Note: the PDK is modified. The flow below ran on IHP SG13G2 with a modified .lib file, in which the cells' delays, pin capacitances and power were randomly rescaled. The results are therefore not those of the original IHP SG13G2. The other PDK files (.lef, .gds, wire RC) are unchanged.

<file path="config.mk">
export PLATFORM = ihp-sg13g2
export DESIGN_NAME = echo_i2s_tx
export DESIGN_NICKNAME = d
export VERILOG_FILES = /design/src/rtl/echo_i2s_tx.sv
export SDC_FILE = /design/constraint.sdc
export NUM_CORES = 1
export LEC_CHECK = 0
export ABC_CLOCK_PERIOD_IN_PS = 1330
export BUFFER_PORTS_ARGS = -buffer_cell sg13g2_buf_4
export CAP_MARGIN = 20
export CORE_MARGIN = 22
export CORE_UTILIZATION = 45
export CTS_BUF_LIST = sg13g2_buf_4 sg13g2_buf_8 sg13g2_buf_16
export DETAILED_ROUTE_END_ITERATION = 6
export GPL_ROUTABILITY_DRIVEN = 1
export LIB_FILES = /design/modified/sg13g2_stdcell_typ_1p20V_25C.lib
export PLACE_DENSITY_LB_ADDON = 0.08
export SLEW_MARGIN = 10
export SYNTH_ARGS = -nofsm -noshare
export SYNTH_HDL_FRONTEND = slang
export SYNTH_SLANG_ARGS = --single-unit
</file>
<file path="constraint.sdc">
create_clock -name clk -period 1.33 [get_ports clk]
set_input_delay 0.399 -clock clk [delete_from_list [all_inputs] [get_ports clk]]
set_output_delay 0.399 -clock clk [all_outputs]
set_load 0.05 [all_outputs]
</file>
<file path="src/rtl/echo_i2s_tx.sv">
// Echo-to-DAC I2S transmitter: width reduction, sample FIFO, mono I2S serializer with its own bclk/lrck.
// `ECHO_TX_SAT_EN` selects saturating reduction (default truncates); no backpressure, a full FIFO drops the sample and flags overflow.
module echo_i2s_tx_fifo #(
  parameter int W  = 16,
  parameter int AW = 3
) (
  input  logic         clk,
  input  logic         rst_n,
  input  logic         i_push,
  input  logic         i_pop,
  input  logic [W-1:0] i_dat,
  output logic [W-1:0] o_dat,
  output logic [AW:0]  o_level
);
  logic [W-1:0]  r_mem [2**AW];
  logic [AW-1:0] r_wp;
  logic [AW-1:0] r_rp;
  logic [AW:0]   r_level;
  logic          w_wr;
  logic          w_rd;

  // A pop in the same cycle frees a slot, so a full FIFO still takes the push.
  assign w_wr    = i_push & (~r_level[AW] | i_pop);
  assign w_rd    = i_pop & (r_level != '0);
  assign o_dat   = r_mem[r_rp];
  assign o_level = r_level;

  always_ff @(posedge clk or negedge rst_n) begin
    if (!rst_n) begin
      r_wp    <= '0;
      r_rp    <= '0;
      r_level <= '0;
    end else begin
      if (w_wr) r_wp <= r_wp + AW'(1);
      if (w_rd) r_rp <= r_rp + AW'(1);
      r_level <= r_level + (AW+1)'(w_wr) - (AW+1)'(w_rd);
    end
  end

  always_ff @(posedge clk) begin
    if (w_wr) r_mem[r_wp] <= i_dat;
  end
endmodule

module echo_i2s_tx #(
  parameter int SINGLE_DAC_WIDTH = 19,
  parameter int OUT_WIDTH        = 16,
  parameter int FIFO_AW          = 3,
  parameter int BCLK_DIV         = 4
) (
  input  logic                        clk,
  input  logic                        ce,
  input  logic [SINGLE_DAC_WIDTH-1:0] Echo_In,
  input  logic                        echo_Done,
  output logic                        bclk,
  output logic                        lrck,
  output logic                        sdata,
  output logic [FIFO_AW:0]            fifo_level,
  output logic                        overflow,
  output logic                        underflow
);
  localparam int FW   = 2 * OUT_WIDTH;
  localparam int CNTW = $clog2(FW);
  localparam int DIVW = (BCLK_DIV > 1) ? $clog2(BCLK_DIV) : 1;

  logic [DIVW-1:0]      r_div;
  logic [CNTW-1:0]      r_bitcnt;
  logic [FW-1:0]        r_shift;
  logic                 r_bclk;
  logic                 r_lrck;
  logic                 r_sdata;
  logic                 r_overflow;
  logic                 r_underflow;
  logic                 w_tick;
  logic                 w_fall;
  logic                 w_wrap;
  logic                 w_empty;
  logic                 w_full;
  logic                 w_pop;
  logic [CNTW-1:0]      w_bitcnt_nxt;
  logic [OUT_WIDTH-1:0] w_sample;
  logic [OUT_WIDTH-1:0] w_fifo_dat;
  logic [FIFO_AW:0]     w_level;

`ifdef ECHO_TX_SAT_EN
  logic [SINGLE_DAC_WIDTH-OUT_WIDTH:0] w_hi;
  assign w_hi = Echo_In[SINGLE_DAC_WIDTH-1:OUT_WIDTH-1];

  // In range only when every bit above the output sign bit matches it.
  always_comb begin
    w_sample = Echo_In[OUT_WIDTH-1:0];
    if (!(&w_hi) && (|w_hi))
      w_sample = Echo_In[SINGLE_DAC_WIDTH-1] ? {1'b1, {(OUT_WIDTH-1){1'b0}}}
                                             : {1'b0, {(OUT_WIDTH-1){1'b1}}};
  end
`else
  logic w_unused_hi;
  assign w_unused_hi = ^Echo_In[SINGLE_DAC_WIDTH-1:OUT_WIDTH];
  assign w_sample    = Echo_In[OUT_WIDTH-1:0];
`endif

  echo_i2s_tx_fifo #(
    .W  (OUT_WIDTH),
    .AW (FIFO_AW)
  ) u_fifo (
    .clk     (clk),
    .rst_n   (ce),
    .i_push  (echo_Done),
    .i_pop   (w_pop),
    .i_dat   (w_sample),
    .o_dat   (w_fifo_dat),
    .o_level (w_level)
  );

  assign w_tick       = (r_div == DIVW'(BCLK_DIV - 1));
  assign w_fall       = w_tick & r_bclk;
  assign w_wrap       = w_fall & (r_bitcnt == CNTW'(FW - 1));
  assign w_empty      = (w_level == '0);
  assign w_full       = w_level[FIFO_AW];
  assign w_pop        = w_wrap & ~w_empty;
  assign w_bitcnt_nxt = w_wrap ? '0 : r_bitcnt + CNTW'(1);

  always_ff @(posedge clk or negedge ce) begin
    if (!ce) begin
      r_div       <= '0;
      r_bitcnt    <= '0;
      r_shift     <= '0;
      r_bclk      <= 1'b0;
      r_lrck      <= 1'b0;
      r_sdata     <= 1'b0;
      r_overflow  <= 1'b0;
      r_underflow <= 1'b0;
    end else begin
      r_div <= w_tick ? '0 : r_div + DIVW'(1);
      if (w_tick) r_bclk <= ~r_bclk;
      // sdata lags the shifter by one bit clock, giving the I2S one-bit delay.
      if (w_fall) begin
        r_bitcnt <= w_bitcnt_nxt;
        r_lrck   <= (w_bitcnt_nxt >= CNTW'(OUT_WIDTH));
        r_sdata  <= r_shift[FW-1];
        if (w_wrap) r_shift <= w_pop ? {w_fifo_dat, w_fifo_dat} : '0;
        else        r_shift <= {r_shift[FW-2:0], 1'b0};
      end
      if (echo_Done & w_full & ~w_pop) r_overflow  <= 1'b1;
      if (w_wrap & w_empty)            r_underflow <= 1'b1;
    end
  end

  assign bclk       = r_bclk;
  assign lrck       = r_lrck;
  assign sdata      = r_sdata;
  assign fifo_level = w_level;
  assign overflow   = r_overflow;
  assign underflow  = r_underflow;
endmodule

</file>
<file path="ihp-sg13g2_excerpts/config.mk">
# Excerpt of ihp-sg13g2/config.mk
# A value set with ?= is a default, which the design's own settings replace.
export DONT_USE_CELLS += \
sg13g2_lgcp_1 \
sg13g2_sighold \
sg13g2_slgcp_1 \
sg13g2_dfrbp_2
export CORE_MARGIN ?= 17.5
export PLACE_DENSITY ?= 0.65
export MIN_ROUTING_LAYER    ?= Metal2
export MAX_ROUTING_LAYER    ?= Metal5
</file>
<file path="ihp-sg13g2_excerpts/tech.lef">
# Excerpt of ihp-sg13g2/lef/sg13g2_tech.lef
LAYER Metal2
  TYPE ROUTING ;
  DIRECTION VERTICAL ;
  PITCH 0.48 ;
  WIDTH 0.20 ;
END Metal2
LAYER Metal3
  TYPE ROUTING ;
  DIRECTION HORIZONTAL ;
  PITCH 0.42 ;
  WIDTH 0.20 ;
END Metal3
LAYER Metal4
  TYPE ROUTING ;
  DIRECTION VERTICAL ;
  PITCH 0.48 ;
  WIDTH 0.20 ;
END Metal4
LAYER Metal5
  TYPE ROUTING ;
  DIRECTION HORIZONTAL ;
  PITCH 0.42 ;
  WIDTH 0.20 ;
END Metal5
# Excerpt of ihp-sg13g2/lef/sg13g2_stdcell.lef
SITE CoreSite
  CLASS CORE ;
  SIZE 0.48 BY 3.78 ;
END CoreSite
</file>
<file path="ihp-sg13g2_excerpts/setRC.tcl">
# Excerpt of ihp-sg13g2/setRC.tcl
# kohm/um and pF/um, for estimates until the routed wires are extracted.
set_layer_rc -layer Metal2 -resistance 2.53519E-03 -capacitance 1.69121E-04
set_layer_rc -layer Metal3 -resistance 1.54329E-03 -capacitance 1.82832E-04
set_layer_rc -layer Metal4 -resistance 6.31424E-04 -capacitance 1.66454E-04
set_layer_rc -layer Metal5 -resistance 6.84051E-04 -capacitance 8.57431E-05
set_wire_rc -signal -resistance 2.07259E-03 -capacitance 1.73072E-04
set_wire_rc -clock -resistance 2.48603E-03 -capacitance 1.44812E-04
</file>
<file path="ihp-sg13g2_excerpts/modified/cells.lib">
/* Modified .lib (not the original IHP SG13G2 values) */
/* Excerpt of the modified library that the flow read. Cells: for some kinds of gate, the type with
   the most total area after synthesis (run 1). Some cells of the worst setup path after synthesis
   (run 1) are included. Delay tables are given for some arcs of that path, cut to the rows and
   columns near its slews and loads. Of an arc's conditions, only those that set its delay on the
   path are kept. Further tables are examples, with their first few index points only. Everything
   else is left out. */
/* /design/modified/sg13g2_stdcell_typ_1p20V_25C.lib (modified) */
library (sg13g2_stdcell_typ_1p20V_25C) {
  delay_model : table_lookup;
  capacitive_load_unit (1,pf);
  leakage_power_unit : "1pW";
  time_unit : "1ns";
  voltage_unit : "1V";
  nom_voltage : 1.2;
  power_lut_template (POWER_7x7ds1) {
    variable_1 : input_transition_time;
    variable_2 : total_output_net_capacitance;
  }
  lu_table_template (TIMING_DELAY_7x7ds1) {
    variable_1 : input_net_transition;
    variable_2 : total_output_net_capacitance;
  }
  power_lut_template (passive_POWER_7x1ds1) {
    variable_1 : input_transition_time;
  }
  cell (sg13g2_a21oi_2) {
    area : 14.5152;
    pin (Y) {
      direction : "output";
      function : "!((A1*A2)+B1)";
      timing () {
        related_pin : "A1";
        timing_sense : negative_unate;
        timing_type : combinational;
        cell_fall (TIMING_DELAY_7x7ds1) {
          index_1 ("0.0186, 0.0966");
          index_2 ("0.001, 0.0468, 0.078");
          values ( \
            "0.0339288, 0.125611, 0.185955", \
            "0.0599005, 0.16512, 0.225898" \
          );
        }
      }
    }
    pin (A1) {
      direction : "input";
      capacitance : 0.0072663;
    }
    pin (A2) {
      direction : "input";
      capacitance : 0.00760035;
    }
    pin (B1) {
      direction : "input";
      capacitance : 0.00705014;
    }
  }
  cell (sg13g2_a22oi_1) {
    area : 10.8486;
    cell_leakage_power : 170.804;
    pin (Y) {
      direction : "output";
      function : "!((A1*A2)+(B1*B2))";
      internal_power () {
        related_pin : "B2";
        rise_power (POWER_7x7ds1) {
          index_1 ("0.0186, 0.0966");
          index_2 ("0.001, 0.0234, 0.039");
          values ( \
            "0.00309867, 0.00339127, 0.00337714", \
            "0.00278157, 0.0031205, 0.00319285" \
          );
        }
      }
    }
    pin (A1) {
      direction : "input";
      capacitance : 0.00387951;
    }
    pin (A2) {
      direction : "input";
      capacitance : 0.00386961;
    }
    pin (B1) {
      direction : "input";
      capacitance : 0.00379734;
    }
    pin (B2) {
      direction : "input";
      capacitance : 0.00376924;
    }
  }
  cell (sg13g2_and4_1) {
    area : 14.5152;
    cell_leakage_power : 116.97;
    pin (X) {
      direction : "output";
      function : "(A*B*C*D)";
      timing () {
        related_pin : "D";
        timing_sense : positive_unate;
        timing_type : combinational;
        cell_rise (TIMING_DELAY_7x7ds1) {
          index_1 ("0.174, 0.3294, 0.6408");
          index_2 ("0.001, 0.0234");
          values ( \
            "0.240828, 0.3487", \
            "0.281225, 0.392567", \
            "0.341565, 0.459108" \
          );
        }
      }
    }
    pin (A) {
      direction : "input";
      capacitance : 0.00336507;
    }
    pin (B) {
      direction : "input";
      capacitance : 0.00354402;
    }
    pin (C) {
      direction : "input";
      capacitance : 0.00353749;
    }
    pin (D) {
      direction : "input";
      capacitance : 0.00354879;
    }
  }
  cell (sg13g2_buf_2) {
    area : 9.072;
    cell_leakage_power : 172.468;
    pin (X) {
      direction : "output";
      function : "A";
    }
    pin (A) {
      direction : "input";
      capacitance : 0.00327407;
    }
  }
  cell (sg13g2_buf_4) {
    area : 14.5152;
    pin (X) {
      direction : "output";
      function : "A";
      timing () {
        related_pin : "A";
        timing_sense : positive_unate;
        timing_type : combinational;
        cell_rise (TIMING_DELAY_7x7ds1) {
          index_1 ("0.0186, 0.0966");
          index_2 ("0.001, 0.0936, 0.156");
          values ( \
            "0.0496039, 0.10253, 0.133346", \
            "0.0787934, 0.132548, 0.163203" \
          );
        }
      }
    }
    pin (A) {
      direction : "input";
      capacitance : 0.00462769;
    }
  }
  cell (sg13g2_buf_8) {
    area : 23.5872;
    pin (X) {
      direction : "output";
      function : "A";
      timing () {
        related_pin : "A";
        timing_sense : positive_unate;
        timing_type : combinational;
        cell_rise (TIMING_DELAY_7x7ds1) {
          index_1 ("0.3294, 0.6408, 1.263");
          index_2 ("0.001, 0.1872, 0.312");
          values ( \
            "0.107691, 0.164001, 0.194291", \
            "0.142019, 0.205018, 0.234816", \
            "0.188656, 0.263996, 0.293408" \
          );
        }
      }
    }
    pin (A) {
      direction : "input";
      capacitance : 0.0107072;
    }
  }
  cell (sg13g2_dfrbpq_1) {
    area : 48.9888;
    cell_leakage_power : 377.782;
    pin (Q) {
      direction : "output";
      function : "IQ";
      timing () {
        related_pin : "CLK";
        timing_sense : non_unate;
        timing_type : rising_edge;
        cell_rise (TIMING_DELAY_7x7ds1) {
          index_1 ("0.0186, 0.0966");
          index_2 ("0.0648, 0.108");
          values ( \
            "0.279496, 0.378716", \
            "0.310956, 0.410242" \
          );
        }
      }
    }
    pin (CLK) {
      direction : "input";
      capacitance : 0.0034898;
      internal_power () {
        rise_power (passive_POWER_7x1ds1) {
          index_1 ("0.0186, 0.0966, 0.174");
          values ( \
            "0.00905838, 0.00874161, 0.00876326" \
          );
        }
      }
    }
    pin (D) {
      direction : "input";
      capacitance : 0.00178872;
    }
    pin (RESET_B) {
      direction : "input";
      capacitance : 0.00640919;
    }
    ff (IQ,IQN) {
      clear : "RESET_B'";
      clocked_on : "CLK";
      next_state : "D";
    }
  }
  cell (sg13g2_inv_1) {
    area : 5.4432;
    cell_leakage_power : 39.062;
    pin (Y) {
      direction : "output";
      function : "!(A)";
      timing () {
        related_pin : "A";
        timing_sense : negative_unate;
        timing_type : combinational;
        cell_rise (TIMING_DELAY_7x7ds1) {
          index_1 ("0.0186, 0.0966, 0.174");
          index_2 ("0.001, 0.0234");
          values ( \
            "0.0164518, 0.0679175", \
            "0.0318667, 0.101903", \
            "0.0395674, 0.128824" \
          );
        }
      }
    }
    pin (A) {
      direction : "input";
      capacitance : 0.00329757;
    }
  }
  cell (sg13g2_mux2_1) {
    area : 18.144;
    cell_leakage_power : 224.168;
    pin (X) {
      direction : "output";
      function : "(!S*A0)+(S*A1)";
      timing () {
        related_pin : "S";
        timing_sense : negative_unate;
        timing_type : combinational;
        when : "(A0 * !A1)";
        cell_fall (TIMING_DELAY_7x7ds1) {
          index_1 ("0.0186, 0.0966");
          index_2 ("0.001, 0.0234, 0.039");
          values ( \
            "0.167714, 0.247668, 0.291381", \
            "0.20811, 0.287976, 0.331838" \
          );
        }
      }
      internal_power () {
        related_pin : "S";
        rise_power (POWER_7x7ds1) {
          index_1 ("0.0186, 0.0966");
          index_2 ("0.001, 0.0234, 0.039");
          values ( \
            "0.00698911, 0.00728217, 0.00730335", \
            "0.00691878, 0.00719698, 0.00724195" \
          );
        }
      }
    }
    pin (A0) {
      direction : "input";
      capacitance : 0.00347569;
    }
    pin (A1) {
      direction : "input";
      capacitance : 0.00360576;
    }
    pin (S) {
      direction : "input";
      capacitance : 0.00631289;
    }
  }
  cell (sg13g2_nand2_1) {
    area : 7.2576;
    cell_leakage_power : 70.6837;
    pin (Y) {
      direction : "output";
      function : "!(A*B)";
      timing () {
        related_pin : "A";
        timing_sense : negative_unate;
        timing_type : combinational;
        cell_rise (TIMING_DELAY_7x7ds1) {
          index_1 ("0.0186, 0.0966, 0.174");
          index_2 ("0.001, 0.0234");
          values ( \
            "0.0254442, 0.0972835", \
            "0.0489503, 0.145055", \
            "0.0606808, 0.182905" \
          );
        }
      }
    }
    pin (A) {
      direction : "input";
      capacitance : 0.00291479;
    }
    pin (B) {
      direction : "input";
      capacitance : 0.0030079;
    }
  }
  cell (sg13g2_nor2_1) {
    area : 7.2576;
    cell_leakage_power : 49.7541;
    pin (Y) {
      direction : "output";
      function : "!(A+B)";
    }
    pin (A) {
      direction : "input";
      capacitance : 0.00428736;
    }
    pin (B) {
      direction : "input";
      capacitance : 0.00411587;
    }
  }
  cell (sg13g2_nor3_2) {
    area : 16.3296;
    pin (Y) {
      direction : "output";
      function : "!(A+B+C)";
      timing () {
        related_pin : "B";
        timing_sense : negative_unate;
        timing_type : combinational;
        cell_rise (TIMING_DELAY_7x7ds1) {
          index_1 ("0.0186, 0.0966");
          index_2 ("0.0468, 0.078, 0.1296");
          values ( \
            "0.339438, 0.512373, 0.798024", \
            "0.376095, 0.549713, 0.836" \
          );
        }
      }
    }
    pin (A) {
      direction : "input";
      capacitance : 0.00812116;
    }
    pin (B) {
      direction : "input";
      capacitance : 0.00811004;
    }
    pin (C) {
      direction : "input";
      capacitance : 0.00785631;
    }
  }
  cell (sg13g2_o21ai_1) {
    area : 9.072;
    cell_leakage_power : 86.1152;
    pin (Y) {
      direction : "output";
      function : "!((A1+A2)*B1)";
      timing () {
        related_pin : "A1";
        timing_sense : negative_unate;
        timing_type : combinational;
        cell_rise (TIMING_DELAY_7x7ds1) {
          index_1 ("0.0186, 0.0966, 0.174");
          index_2 ("0.001, 0.0234, 0.039");
          values ( \
            "0.0481259, 0.161011, 0.238308", \
            "0.0686508, 0.184343, 0.261844", \
            "0.0819965, 0.204311, 0.282095" \
          );
        }
      }
    }
    pin (A1) {
      direction : "input";
      capacitance : 0.0043493;
    }
    pin (A2) {
      direction : "input";
      capacitance : 0.00430937;
    }
    pin (B1) {
      direction : "input";
      capacitance : 0.00414042;
    }
  }
  cell (sg13g2_or2_1) {
    area : 9.072;
    cell_leakage_power : 70.0859;
    pin (X) {
      direction : "output";
      function : "(A+B)";
      timing () {
        related_pin : "A";
        timing_sense : positive_unate;
        timing_type : combinational;
        cell_rise (TIMING_DELAY_7x7ds1) {
          index_1 ("0.0186, 0.0966");
          index_2 ("0.001, 0.0234, 0.039");
          values ( \
            "0.054112, 0.117447, 0.159143", \
            "0.0897892, 0.153627, 0.195373" \
          );
        }
      }
    }
    pin (A) {
      direction : "input";
      capacitance : 0.00291312;
    }
    pin (B) {
      direction : "input";
      capacitance : 0.0027106;
    }
  }
  cell (sg13g2_tiehi) {
    area : 7.2576;
    cell_leakage_power : 65.6147;
    pin (L_HI) {
      direction : "output";
      function : "1";
    }
  }
  cell (sg13g2_xnor2_1) {
    area : 14.5152;
    cell_leakage_power : 163.604;
    pin (Y) {
      direction : "output";
      function : "!(A^B)";
      timing () {
        related_pin : "A";
        timing_sense : non_unate;
        timing_type : combinational;
        cell_rise (TIMING_DELAY_7x7ds1) {
          index_1 ("0.0186, 0.0966, 0.174");
          index_2 ("0.001, 0.0234");
          values ( \
            "0.0522203, 0.178958", \
            "0.0786603, 0.20984", \
            "0.0950853, 0.236512" \
          );
        }
      }
    }
    pin (A) {
      direction : "input";
      capacitance : 0.00798294;
    }
    pin (B) {
      direction : "input";
      capacitance : 0.0072254;
    }
  }
}
</file>
# results with the modified .lib
Word-level counts from Yosys, hierarchy flattened
Memory sizes are Yosys's and may differ from the RTL's.
Index checks and enable logic that the tools add are counted.
{ "op_classes": {"bitwise_logic": 13, "mux": 6, "magnitude_cmp": 1, "n_addsub": 6, "reduce_logical": 2, "n_eq_ne": 2} }
{ "ops": {"columns": ["cell", "n"], "rows": [
  ["$mux 32", 2],
  ["$and 1x1->1", 8],
  ["$add 3x1->3 const B", 2],
  ["$add 5x1->5 const B", 1],
  ["$eq 5x5->1 const B", 1],
  ["$ge 5x5->1 const B", 1],
  ["$mux 5", 1],
  ["$add 4x1->4", 1],
  ["$logic_not 4->1", 1],
  ["$not 1->1", 4],
  ["$reduce_bool 4->1", 1],
  ["$sub 4x1->4", 1],
  ["$add 2x1->2 const B", 1],
  ["$eq 2x2->1 const B", 1],
  ["$mux 1", 2],
  ["$mux 2", 1],
  ["$or 1x1->1", 1]
]} }
{ "totals": {"inputBits": 22, "out_inout_bits": 9, "register_bits": 54, "wordCells": 42, "mem_count": 1, "ram_bits": 128} }
{ "mem_list": {"columns": ["name", "words", "width", "rd", "rd_clocked_by_memory_dff", "write_ports", "line_no", "source"], "rows": [
  ["u_fifo.r_mem", 8, 16, 1, 0, 1, "15", "logic [W-1:0] r_mem [2**AW];"]
]} }

Depth between registers and ports, before layout
Gate-level depths: netlist (run 1).
{ "logic_depth": {"word_depth": 8, "ltp_mapped": 8, "ltp_nobuf": 4} }

Modules after synthesis
Synthesis (run 1) repeated with hierarchy kept, for this count alone.
{ "hier_totals": {"cells_unflattened": 609, "area_unflattened_um2": 15029.3} }
{ "modules_own_cells": {"columns": ["mod", "seq_area_each_um2", "n_inst", "area_each_um2", "cells_per_inst"], "rows": [
  ["echo_i2s_tx_fifo", 6760.5, 1, 11559.5, 413],
  ["echo_i2s_tx", 2106.5, 1, 3469.8, 196]
]} }

Worst setup path after synthesis (run 1)
Ideal clock, no wire load.
{ "synth_path": {"path_type": "register to register", "from": "register r_bclk (netlist: bclk)", "to": "memory u_fifo.r_mem[7][10]", "required_ns": 1.227, "path_buffers": 2, "setup_ns": 0.103, "stages_incl_launch_ff": 7, "period_less_slack_ns": 1.508, "arrival_time_ns": 1.404, "slack_ns": -0.178, "cell_sequence": "dfrbpq_1 -> and4_1 -> buf_4 -> a21oi_2 -> nor3_2 -> buf_8 -> mux2_1"} }
{ "synth_between": {"elab_chain_cells": 7} }
{ "synth_lines": {"columns": ["item", "line_no", "source"], "rows": [
  ["start: declaration", "69", "logic r_bclk;"],
  ["start signal: assignment", "135", "if (w_tick) r_bclk <= ~r_bclk;"],
  ["$and 1x1->1", "116", "assign w_fall = w_tick & r_bclk;"],
  ["$and 1x1->1", "117", "assign w_wrap = w_fall & (r_bitcnt == CNTW'(FW - 1));"],
  ["$and 1x1->1", "120", "assign w_pop = w_wrap & ~w_empty;"],
  ["$or 1x1->1", "23", "assign w_wr = i_push & (~r_level[AW] | i_pop);"],
  ["$and 1x1->1", "23", null],
  ["$mux 1", "41", "if (w_wr) r_mem[r_wp] <= i_dat;"],
  ["$mux 1 (implied by the code)", "41", null],
  ["end: declaration", "15", null]
]} }
Every way passes these cells.

Worst setup path after layout (run 1)
{ "layout_path": {"from": "register r_bitcnt[2]", "to": "memory u_fifo.r_mem[0][6]"} }
{ "layout_between": {"elab_chain_cells": 7} }
{ "layout_lines": {"columns": ["item", "line_no", "source"], "rows": [
  ["start: declaration", "67", "logic [CNTW-1:0] r_bitcnt;"],
  ["start signal: assignment", "138", "r_bitcnt <= w_bitcnt_nxt;"],
  ["$eq 5x5->1", "117", null],
  ["$and 1x1->1", "117", null],
  ["$and 1x1->1", "120", null],
  ["$or 1x1->1", "23", null],
  ["$and 1x1->1", "23", null],
  ["$mux 1", "41", null],
  ["$mux 1 (implied by the code)", "41", null]
]} }
Every way passes these cells.

Use of the excerpt's cells after synthesis (run 1)
{ "synth_cells_by_type": {"columns": ["lib_cell", "n", "total_area_um2"], "rows": [
  ["dfrbpq_1", 181, 8867.0],
  ["mux2_1", 138, 2503.9],
  ["a22oi_1", 34, 368.9],
  ["o21ai_1", 38, 344.7],
  ["buf_2", 26, 235.9],
  ["inv_1", 38, 206.8],
  ["nand2_1", 27, 196.0],
  ["xnor2_1", 9, 130.6],
  ["and4_1", 4, 58.1],
  ["buf_4", 4, 58.1],
  ["nor2_1", 4, 29.0],
  ["buf_8", 1, 23.6],
  ["nor3_2", 1, 16.3],
  ["a21oi_2", 1, 14.5],
  ["or2_1", 1, 9.1],
  ["tiehi", 1, 7.3],
  ["other types (17)", 108, 2012.2],
  ["total", 616, 15081.8]
]} }

Worst setup path after synthesis (run 1), arc by arc
Ideal clock, no wire load.
{ "synth_path_start": {"path_type": "register to register", "launch_clk_at_ns": 0.0000} }
{ "synth_arcs": {"columns": ["lib_cell", "pins", "edge_in_out", "input_transition_ns", "output_load_pF", "cell_delay_ns", "out_arrival_ns"], "rows": [
  ["dfrbpq_1", "CLK to Q", "rise to rise", 0.0000, 0.0716, 0.2876, 0.2876],
  ["and4_1", "D to X", "rise to rise", 0.2459, 0.0048, 0.2782, 0.5658],
  ["buf_4", "A to X", "rise to rise", 0.0615, 0.0236, 0.0787, 0.6445],
  ["a21oi_2", "A1 to Y", "rise to fall", 0.0295, 0.0156, 0.0673, 0.7118],
  ["nor3_2", "B to Y", "fall to rise", 0.0614, 0.0490, 0.3720, 1.0838],
  ["buf_8", "A to X", "rise to rise", 0.4264, 0.0637, 0.1381, 1.2218],
  ["mux2_1", "S to X", "rise to fall", 0.0418, 0.0018, 0.1826, 1.4045]
]} }
{ "synth_path_end": {"arrival_time_ns": 1.4045, "required_ns": 1.2266, "slack_ns": -0.1779} }

# results with the modified .lib
==> flow_summary.ini, run 1 <==
[clocking]
cts_tree = done
cts-root-buf = buf_8
path_clk_slew_ps = 20
cts_buffer_depth = 3
hold_buffers = 0
htreeDepth = 5
clock_latency_ps = 270
cts_sinks = 181
cts_buffers = 49

[synthesis]
postSynthAreaPerCell_sq_um = 24.5
synth_cells = 616
yosysUniqueCellTypes = 33
ys_seq_area_share_pct = 58.8
ys_warn_count = 1
synth_area_sq_mm = 0.0151
synth-seq-cells = 181

[hold_path]
hold-path-cell-count = 2
min_path_type = flip-flop to flip-flop

[critical_path]
required_ps = 1500
path_max_fanout = 8
worstPathArrival_ps = 1400
crit_start = r_bitcnt[2]
crit_end = u_fifo.r_mem[0][6]
timing.rr.end = u_fifo.r_mem[0][6]
rr_worst_depth = 8
critPathCaptureType = flip-flop
worstSetupStartpointType = flip-flop
r2r_slack_ps = 100
rr_startpoint = r_bitcnt[2]
crit_type = flip-flop to flip-flop

[layout]
nets = 870
num_antenna_cells = 0
n_fill_cell = 1713
mostFrequentLayoutCell = dfrbpq_1
layoutNonFillerInstCount = 857
seqCellArea_sq_mm = 0.00888
final_cell_mix = dfrbpq_1, mux2_1, tiehi, buf_1, inv_1
area_delta_synth_final_pct = 21.4
layout-drive-gt1-share_pct = 14.8
fin_area_sq_mm = 0.0183
multiInputGateArea_sq_mm = 0.00541

[floorplanning]
die_h_microns = 227
nWellTaps = 0
ios = 31
die_w_microns = 227
start_util_pct = 45.5
dieArea_sq_mm = 0.0516
num_rows = 48
core_area_sq_mm = 0.0332

[placed_design]
place_area_sq_mm = 0.0167
place_congestion = 0.471
port_buffers = 27
place_hpwl_microns = 17900
dp.cells = 794

[drt]
drt-initial-drc-count = 159
wl_metal3_microns = 11200
ant_nets = 0
first_pass_iters = 4
routedLengthmetal2_microns = 13200
wl_metal4_microns = 146
num_vias = 5113
wl_per_cell_microns = 28.7
drt-total-wl_microns = 24600
vias_per_cell = 5.97
drc = 0

[flow_run]
cap_violations = 0

[timing]
hold_viol = 0
max_freq_mhz = 810
grt_setup_unrepaired = false
setup_viol = 0
setup_tns_ps = 0
worst_pin_slew_ps = 241
fin_crit_sh_pct = 92.8
drv_fanout = 1
skew_ps = 4.10
layout_min_cycle_time_ps = 1230
slew_headroom_pct = 90.4
slew_violations = 0
worst_hold_slack_ps = 233

[power_and_ir_drop]
peakVddDrop_v = 0.00563
powerDensity_mw_per_mm2 = 690
power_mw = 12.6
power_leakage_nw = 1130

[global_routing]
grt_pass1_vias = 5716
grt_max_degree = 17
grt_use_total_pct = 6.62
grt-ovfl-total = 0
grt_pass1_wl_microns = 39400
antenna_found_initial = 0

[status]
status = complete, but fails checks
violations = fanout limit
-- worst max-delay path: stages, from the launching register on --
cell      delay, ps
dfrbpq_1        190
nand4_1         140
buf_1            80
o21ai_1          90
buf_2           100
and3_1          190
buf_8            80
buf_1            70
mux2_1          200
-- cell usage after synthesis --
library cell	count	area, sq um
xnor2_1	9	131
a22oi_1	34	369
nand4_1	6	65.3
a21oi_1	2	18.1
and2_1	2	18.1
or2_1	1	9.07
mux4_1	32	1220
and3_1	2	25.4
nand3b_1	1	12.7
nand3_1	10	90.7
buf_1	31	225
buf_8	1	23.6
o21ai_1	38	345
nor3_1	2	18.1
nor3_2	1	16.3
xor2_1	3	43.5
and4_1	4	58.1
nor2b_1	2	18.1
mux2_1	138	2500
buf_2	26	236
nor2_1	4	29.0
mux2_2	6	120
a21o_1	3	38.1
a21oi_2	1	14.5
nand2b_1	2	18.1
buf_4	4	58.1
tiehi	1	7.26
dfrbpq_1	181	8870
inv_1	38	207
nand2_1	27	196
nor4_1	2	21.8
a221oi_1	1	14.5
buf_16	1	45.4
-- per-stage QoR --
step	worst slack (ps)	utilization, %
CTS	40.5	55.1
detailed placement	32.0	50.4
global placement	29.6	50.4
floorplan	-51.8	-
finish	96.1	55.2
global route	5.48	55.2
-- final cells by class --
cell class                      count  share of cell area, %
Clock buffer                       49                   8.21
Tie cell                          128                   5.07
Sequential cell                   181                   48.5
Inverter                           38                   1.13
Multi-Input combinational cell    333                   29.6
Clock inverter                     11                  0.327
Timing Repair Buffer              117                   7.25
-- repair_timing --
item	in CTS	in global routing
setup buffers	0	3
resized for setup	0	2
hold endpoints to repair	0	0
setup endpoints to repair	0	67
-- kinds of logic (layout without fill, tap and decap cells) --
kind of cell           after synthesis  after routing  share of synthesized area [%]
AO/OA/AOI/OAI                       79             79                           5.30
other                                1            128                         0.0481
flip-flops                         181            181                           58.8
multiplexers                       176            176                           25.5
XOR/XNOR                            12             12                           1.15
AND/OR/NAND/NOR                     66             66                           3.96
buffers and inverters              101            215                           5.27
-- power breakdown --
| part | switching (mW) | internal, mW |
|---|---|---|
| logic | 0.120 | 0.0388 |
| registers | 0 | 6.04 |
| clock network | 2.02 | 4.41 |
| total | 2.14 | 10.5 |
-- flip-flops by register name, summed over array words and instances, names as in the netlist --
register,flops
r_shift,32
u_fifo.r_mem,128
underflow,1
bclk,1
u_fifo.o_level,4
u_fifo.r_rp,3
sdata,1
r_div,2
overflow,1
r_bitcnt,5
u_fifo.r_wp,3
-- per-layer routing --
metal | global-route usage [%] | vias up | part of all wire, %
Metal1 | - | 2734 | -
Metal5 | 0 | - | 0
Metal2 | 16.2 | 2341 | 54
Metal4 | 0 | 0 | 0.59
Metal3 | 10.8 | 38 | 46
-- worst min path at each step --
stage,from,end,slack [ps]
6_report,overflow,overflow,230
5_1_grt,ce,r_shift[30],260
4_1_cts,overflow,overflow,240
3_5_place_dp,overflow,overflow,230
3_3_place_gp,overflow,overflow,230
2_1_floorplan,r_shift[31],sdata,230
No activity file was read; power rests on OpenSTA's default activity.
==> run 2, diff against run 1 <==
- CELL_PAD_IN_SITES_DETAIL_PLACEMENT: default -> 1
- CELL_PAD_IN_SITES_GLOBAL_PLACEMENT: default -> 1
# results with the modified .lib
==> run 2 against run 1 <==
  * The run still ends with fanout limit unresolved
  * Non-clock buffer count is 1 higher
  * Critical path depth is 1 lower
  * Flip-flop and latch count stayed put
  * Clock skew is 1.3 ps higher
  * Sequential power hardly changed
  * Largest cell class unchanged
==> flow_summary.ini, run 2 (synthesis results as in run 1) <==
[clocking]
clock_latency_ps = 270
htreeDepth = 5
cts_buffer_depth = 3
cts-root-buf = buf_8
cts_buffers = 49
cts_sinks = 181
path_clk_slew_ps = 20
hold_buffers = 0
cts_tree = done

[floorplanning]
nWellTaps = 0
num_rows = 48
die_h_microns = 227
die_w_microns = 227
ios = 31
start_util_pct = 45.5
core_area_sq_mm = 0.0332
dieArea_sq_mm = 0.0516

[timing]
worst_pin_slew_ps = 365
skew_ps = 5.39
setup_viol = 0
slew_headroom_pct = 85.4
max_freq_mhz = 802
hold_viol = 0
drv_fanout = 1
layout_min_cycle_time_ps = 1250
fin_crit_sh_pct = 93.7
grt_setup_unrepaired = false
slew_violations = 0

[drt]
num_vias = 5188
drt-initial-drc-count = 165
first_pass_iters = 4
wl_per_cell_microns = 30.9
drt-total-wl_microns = 26500
drc = 0
ant_nets = 0
vias_per_cell = 6.05

[layout]
largest_reg_flops = 128
fin_area_sq_mm = 0.0184
mostFrequentLayoutCell = dfrbpq_1
max_flop_register = u_fifo.r_mem
nets = 871
final_cell_mix = dfrbpq_1, mux2_1, tiehi, inv_1, buf_1
area_delta_synth_final_pct = 21.9
layout-drive-gt1-share_pct = 16.1
num_antenna_cells = 0
reg.largest.list = u_fifo.r_mem (128), r_shift (32), r_bitcnt (5)

[power_and_ir_drop]
swShare_pct = 16.9
power_leakage_nw = 1050
p_int_mw = 10.5
powerDensity_mw_per_mm2 = 687
power_frac_seq_pct = 47.8
clockPowerShare_pct = 50.9
power_frac_comb_pct = 1.3
peakVddDrop_v = 0.00933
power_mw = 12.6
net-switching-power_mw = 2.14

[critical_path]
critPathCaptureType = flip-flop
worstSetupStartpointType = flip-flop
crit_type = flip-flop to flip-flop
required_ps = 1500
path_max_fanout = 7
worstPathArrival_ps = 1420

[placed_design]
place_hpwl_microns = 19300
place_congestion = 0.468
place_area_sq_mm = 0.0168
port_buffers = 27

[status]
violations = fanout limit
status = complete, but fails checks

[global_routing]
grt_pass1_wl_microns = 41200
grt-ovfl-total = 0
grt_pass1_vias = 5779
antenna_found_initial = 0
grt_max_degree = 17
grt_use_total_pct = 7.03

[hold_path]
min_path_type = flip-flop to flip-flop

[flow_run]
cap_violations = 0
run 2: critical path, cell delays in order, from the launching register on:
cell,delay (ps)
dfrbpq_2,190
nand4_1,130
buf_1,80
o21ai_1,70
buf_2,100
and3_2,210
buf_2,130
mux2_1,220
run 2: worst paths after layout:
check / startpoint / cells after the start / slack (ps) / to
max: bclk / 7 / 80 / u_fifo.r_mem[0][11]
min: overflow / 2 / 240 / overflow
max reg2reg: bclk / 7 / 80 / u_fifo.r_mem[0][11]
min reg2reg: overflow / 2 / 240 / overflow
max in group asynchronous: ce / 3 / 700 / u_fifo.r_rp[2]
min in group asynchronous: ce / 1 / 270 / overflow
run 2: stage by stage:
stage          utilization [%]  instances  hold slack [ps]  TNS [ps]  setup WS, ps
2_1_floorplan                -        743              230      -810         -51.8
3_3_place_gp              50.5        792              230     -1220         -62.0
3_5_place_dp              50.5        792              234     -1480         -77.5
4_1_cts                   55.3        854              241         0          28.2
5_1_grt                   55.4        858              239         0          1.10
6_report                  55.4        858              239         0          83.1
run 2: power by group through the flow:
| stage | registers (mW) | logic (mW) | clock network (mW) |
|---|---|---|---|
| finish | 6.04 | 0.164 | 6.43 |
| global route | 6.03 | 0.182 | 6.77 |
| CTS | 6.04 | 0.159 | 6.51 |
| detailed placement | 6.08 | 0.158 | 0 |
| global placement | 6.08 | 0.153 | 0 |
| floorplan | 6.08 | 0.0871 | 0 |
run 2: routing by layer:
layer,global-route usage [%],share of wire [%],routed length (microns),vias to the layer above
Metal4,0,0.73,194,0
Metal3,11.1,44,11700,49
Metal5,0,0,0,-
Metal2,17.8,55,14600,2401
Metal1,-,-,-,2738
run 2: final cells by class:
type                    count  area, sq um
clock inverters            11         59.9
inverters                  38          207
clock buffers              49         1500
tie cells                 128          929
flip-flops and latches    181         8880
multi-input cells         333         5420
repair buffers            118         1390
fillers                  1925        14800
run 2: what timing repair did:
item	in CTS	in global routing
gates resized for setup	2	5
endpoints found under the setup margin	48	39
pin swaps	4	5
setup buffers	2	4
==> run 3, diff against run 2 <==
- BUFFER_PORTS_ARGS: -buffer_cell sg13g2_buf_4 -> default
- DONT_BUFFER_PORTS: default -> 1
# results with the modified .lib
==> run 3 against run 2 <==
  * The flow still finishes with violations (fanout limit)
  * Final area decreased by 2.6%
  * Clock power barely moved
  * Clock skew is 1.6 ps lower
  * Global-route usage shrank 0.079 points
  * Die area unchanged
  * First-iteration DRC count is 19% higher
  * Critical endpoint is now u_fifo.r_mem[7][15]
==> flow_summary.ini, run 3 (synthesis results as in run 1) <==
[status]
status = complete, but fails checks
violations = fanout limit

[clocking]
cts_buffer_depth = 3
path_clk_slew_ps = 20
cts-root-buf = buf_8
clock_latency_ps = 270
cts_sinks = 181
htreeDepth = 5
cts_buffers = 49
cts_tree = done

[global_routing]
grt_use_total_pct = 6.95
grt_pass1_wl_microns = 41200
grt-ovfl-total = 0
antenna_found_initial = 0
grt_max_degree = 54
grt_pass1_vias = 5720

[timing]
fin_crit_sh_pct = 93.8
grt_setup_unrepaired = false
setup_viol = 0
slew_headroom_pct = 89.8
worst_hold_slack_ps = 218
drv_fanout = 1
timing.final.ws_setup_ps = 82.2
hold_viol = 0
worst_pin_slew_ps = 255
layout_min_cycle_time_ps = 1250
setup_tns_ps = 0
max_freq_mhz = 801
slew_violations = 0
skew_ps = 3.80

[power_and_ir_drop]
power_leakage_nw = 1080
peakVddDrop_v = 0.0195
powerDensity_mw_per_mm2 = 701
power_mw = 12.6

[hold_path]
min_path_type = input pin to async pin

[critical_path]
r2r_slack_ps = 80
worstSetupStartpointType = flip-flop
timing.rr.end = u_fifo.r_mem[7][15]
cpMaxStageDelayCell = and4_1
crit_type = flip-flop to flip-flop
required_ps = 1500
worstPathArrival_ps = 1420
rr_worst_depth = 6
crit_family = simple AND/OR/NAND/NOR gates
path_max_fanout = 8
rr_startpoint = r_div[0]
crit_path_max_incr_delay_ps = 280
crit_buf_inv = 2
crit_chain = and4_1 -> a21oi_2 -> nor3_2 -> buf_2 -> buf_4 -> mux2_2
critPathCaptureType = flip-flop

[floorplanning]
start_util_pct = 45.5
dieArea_sq_mm = 0.0516
core_area_sq_mm = 0.0332
die_h_microns = 227
num_rows = 48
die_w_microns = 227
nWellTaps = 0
ios = 31

[drt]
drt-total-wl_microns = 25900
drc = 0
first_pass_iters = 4
drt-initial-drc-count = 196
wl_per_cell_microns = 31.4
num_vias = 5098
ant_nets = 0
vias_per_cell = 6.16

[layout]
largest_reg_flops = 128
nets = 840
multiInputGateArea_sq_mm = 0.00542
reg.largest.list = u_fifo.r_mem (128), r_shift (32), r_bitcnt (5)
n_fill_cell = 1946
final_cell_mix = dfrbpq_1, mux2_1, tiehi, buf_1, inv_1
layout-drive-gt1-share_pct = 12.2
num_antenna_cells = 0
mostFrequentLayoutCell = dfrbpq_1
area_delta_synth_final_pct = 18.7
fin_area_sq_mm = 0.0179
max_flop_register = u_fifo.r_mem
seqCellArea_sq_mm = 0.00888

[placed_design]
place_congestion = 0.468
port_buffers = 0
dp_slack_ps = -46.3
place_hpwl_microns = 18600
place_area_sq_mm = 0.0162

[flow_run]
cap_violations = 0
## run 3: cell types whose count changed in the layout (fill, tap and decap cells not counted)
cell / before / now
and4_1: 3 / 4
and4_2: 1 / 0
buf_1: 44 / 50
buf_16: 17 / 16
buf_2: 23 / 10
buf_4: 40 / 20
buf_8: 43 / 40
nand2_1: 27 / 26
nand2_2: 0 / 1
## run 3: layout make-up
class                           count  share of cell area (%)
Clock buffer                       49                    8.40
Tie cell                          128                    5.19
Timing Repair Buffer               87                    5.08
Multi-Input combinational cell    333                    30.3
Clock inverter                     11                   0.334
Sequential cell                   181                    49.6
Inverter                           38                    1.16
## run 3: worst reg2reg max path, delay by kind of cell (launching register included)
| kind | cells | stage delay (ps) |
|---|---|---|
| buf+inv | 2 | 210 |
| compound gates | 1 | 110 |
| simple gates | 2 | 420 |
| mux | 1 | 230 |
| flops | 1 | 180 |
## run 3: layer usage
metal	global-route usage (%)	wire length (microns)
Metal4	0	196
Metal3	10.9	11400
Metal2	17.6	14300
Metal5	0	0
## run 3: worst max path at each step
| stage | cells past startpoint | to | startpoint | slack, ps |
|---|---|---|---|---|
| 6_report | 6 | u_fifo.r_mem[7][15] | r_div[0] | 80 |
| 5_1_grt | 7 | u_fifo.r_mem[1][10] | r_bitcnt[3] | 2 |
| 4_1_cts | 8 | u_fifo.r_mem[3][14] | r_bitcnt[2] | 7 |
| 3_5_place_dp | 6 | u_fifo.r_mem[0][12] | r_bitcnt[1] | -50 |
| 3_3_place_gp | 6 | u_fifo.r_mem[0][12] | r_bitcnt[1] | -60 |
| 2_1_floorplan | 6 | u_fifo.r_mem[7][10] | bclk | -50 |
## run 3: through the flow
stage          instances  utilization, %
6_report             827            54.0
5_1_grt              827            54.0
4_1_cts              821            53.7
3_5_place_dp         759            49.0
3_3_place_gp         759            49.0
2_1_floorplan        743               -
## run 3: power by group
part / internal [mW] / switching [mW]
Clock: 4.42 / 2.04
Combinational: 0.00187 / 0.0538
Sequential: 6.04 / 0
## run 3: repair_timing
| action | 4_1_cts | 5_1_grt |
|---|---|---|
| endpoints found under the setup margin | 37 | 114 |
| pin swaps | 1 | 2 |
| hold buffers | 0 | 0 |
| setup buffers | 2 | 6 |
| gates resized for setup | 1 | 7 |
| hold endpoints to repair | 0 | 0 |
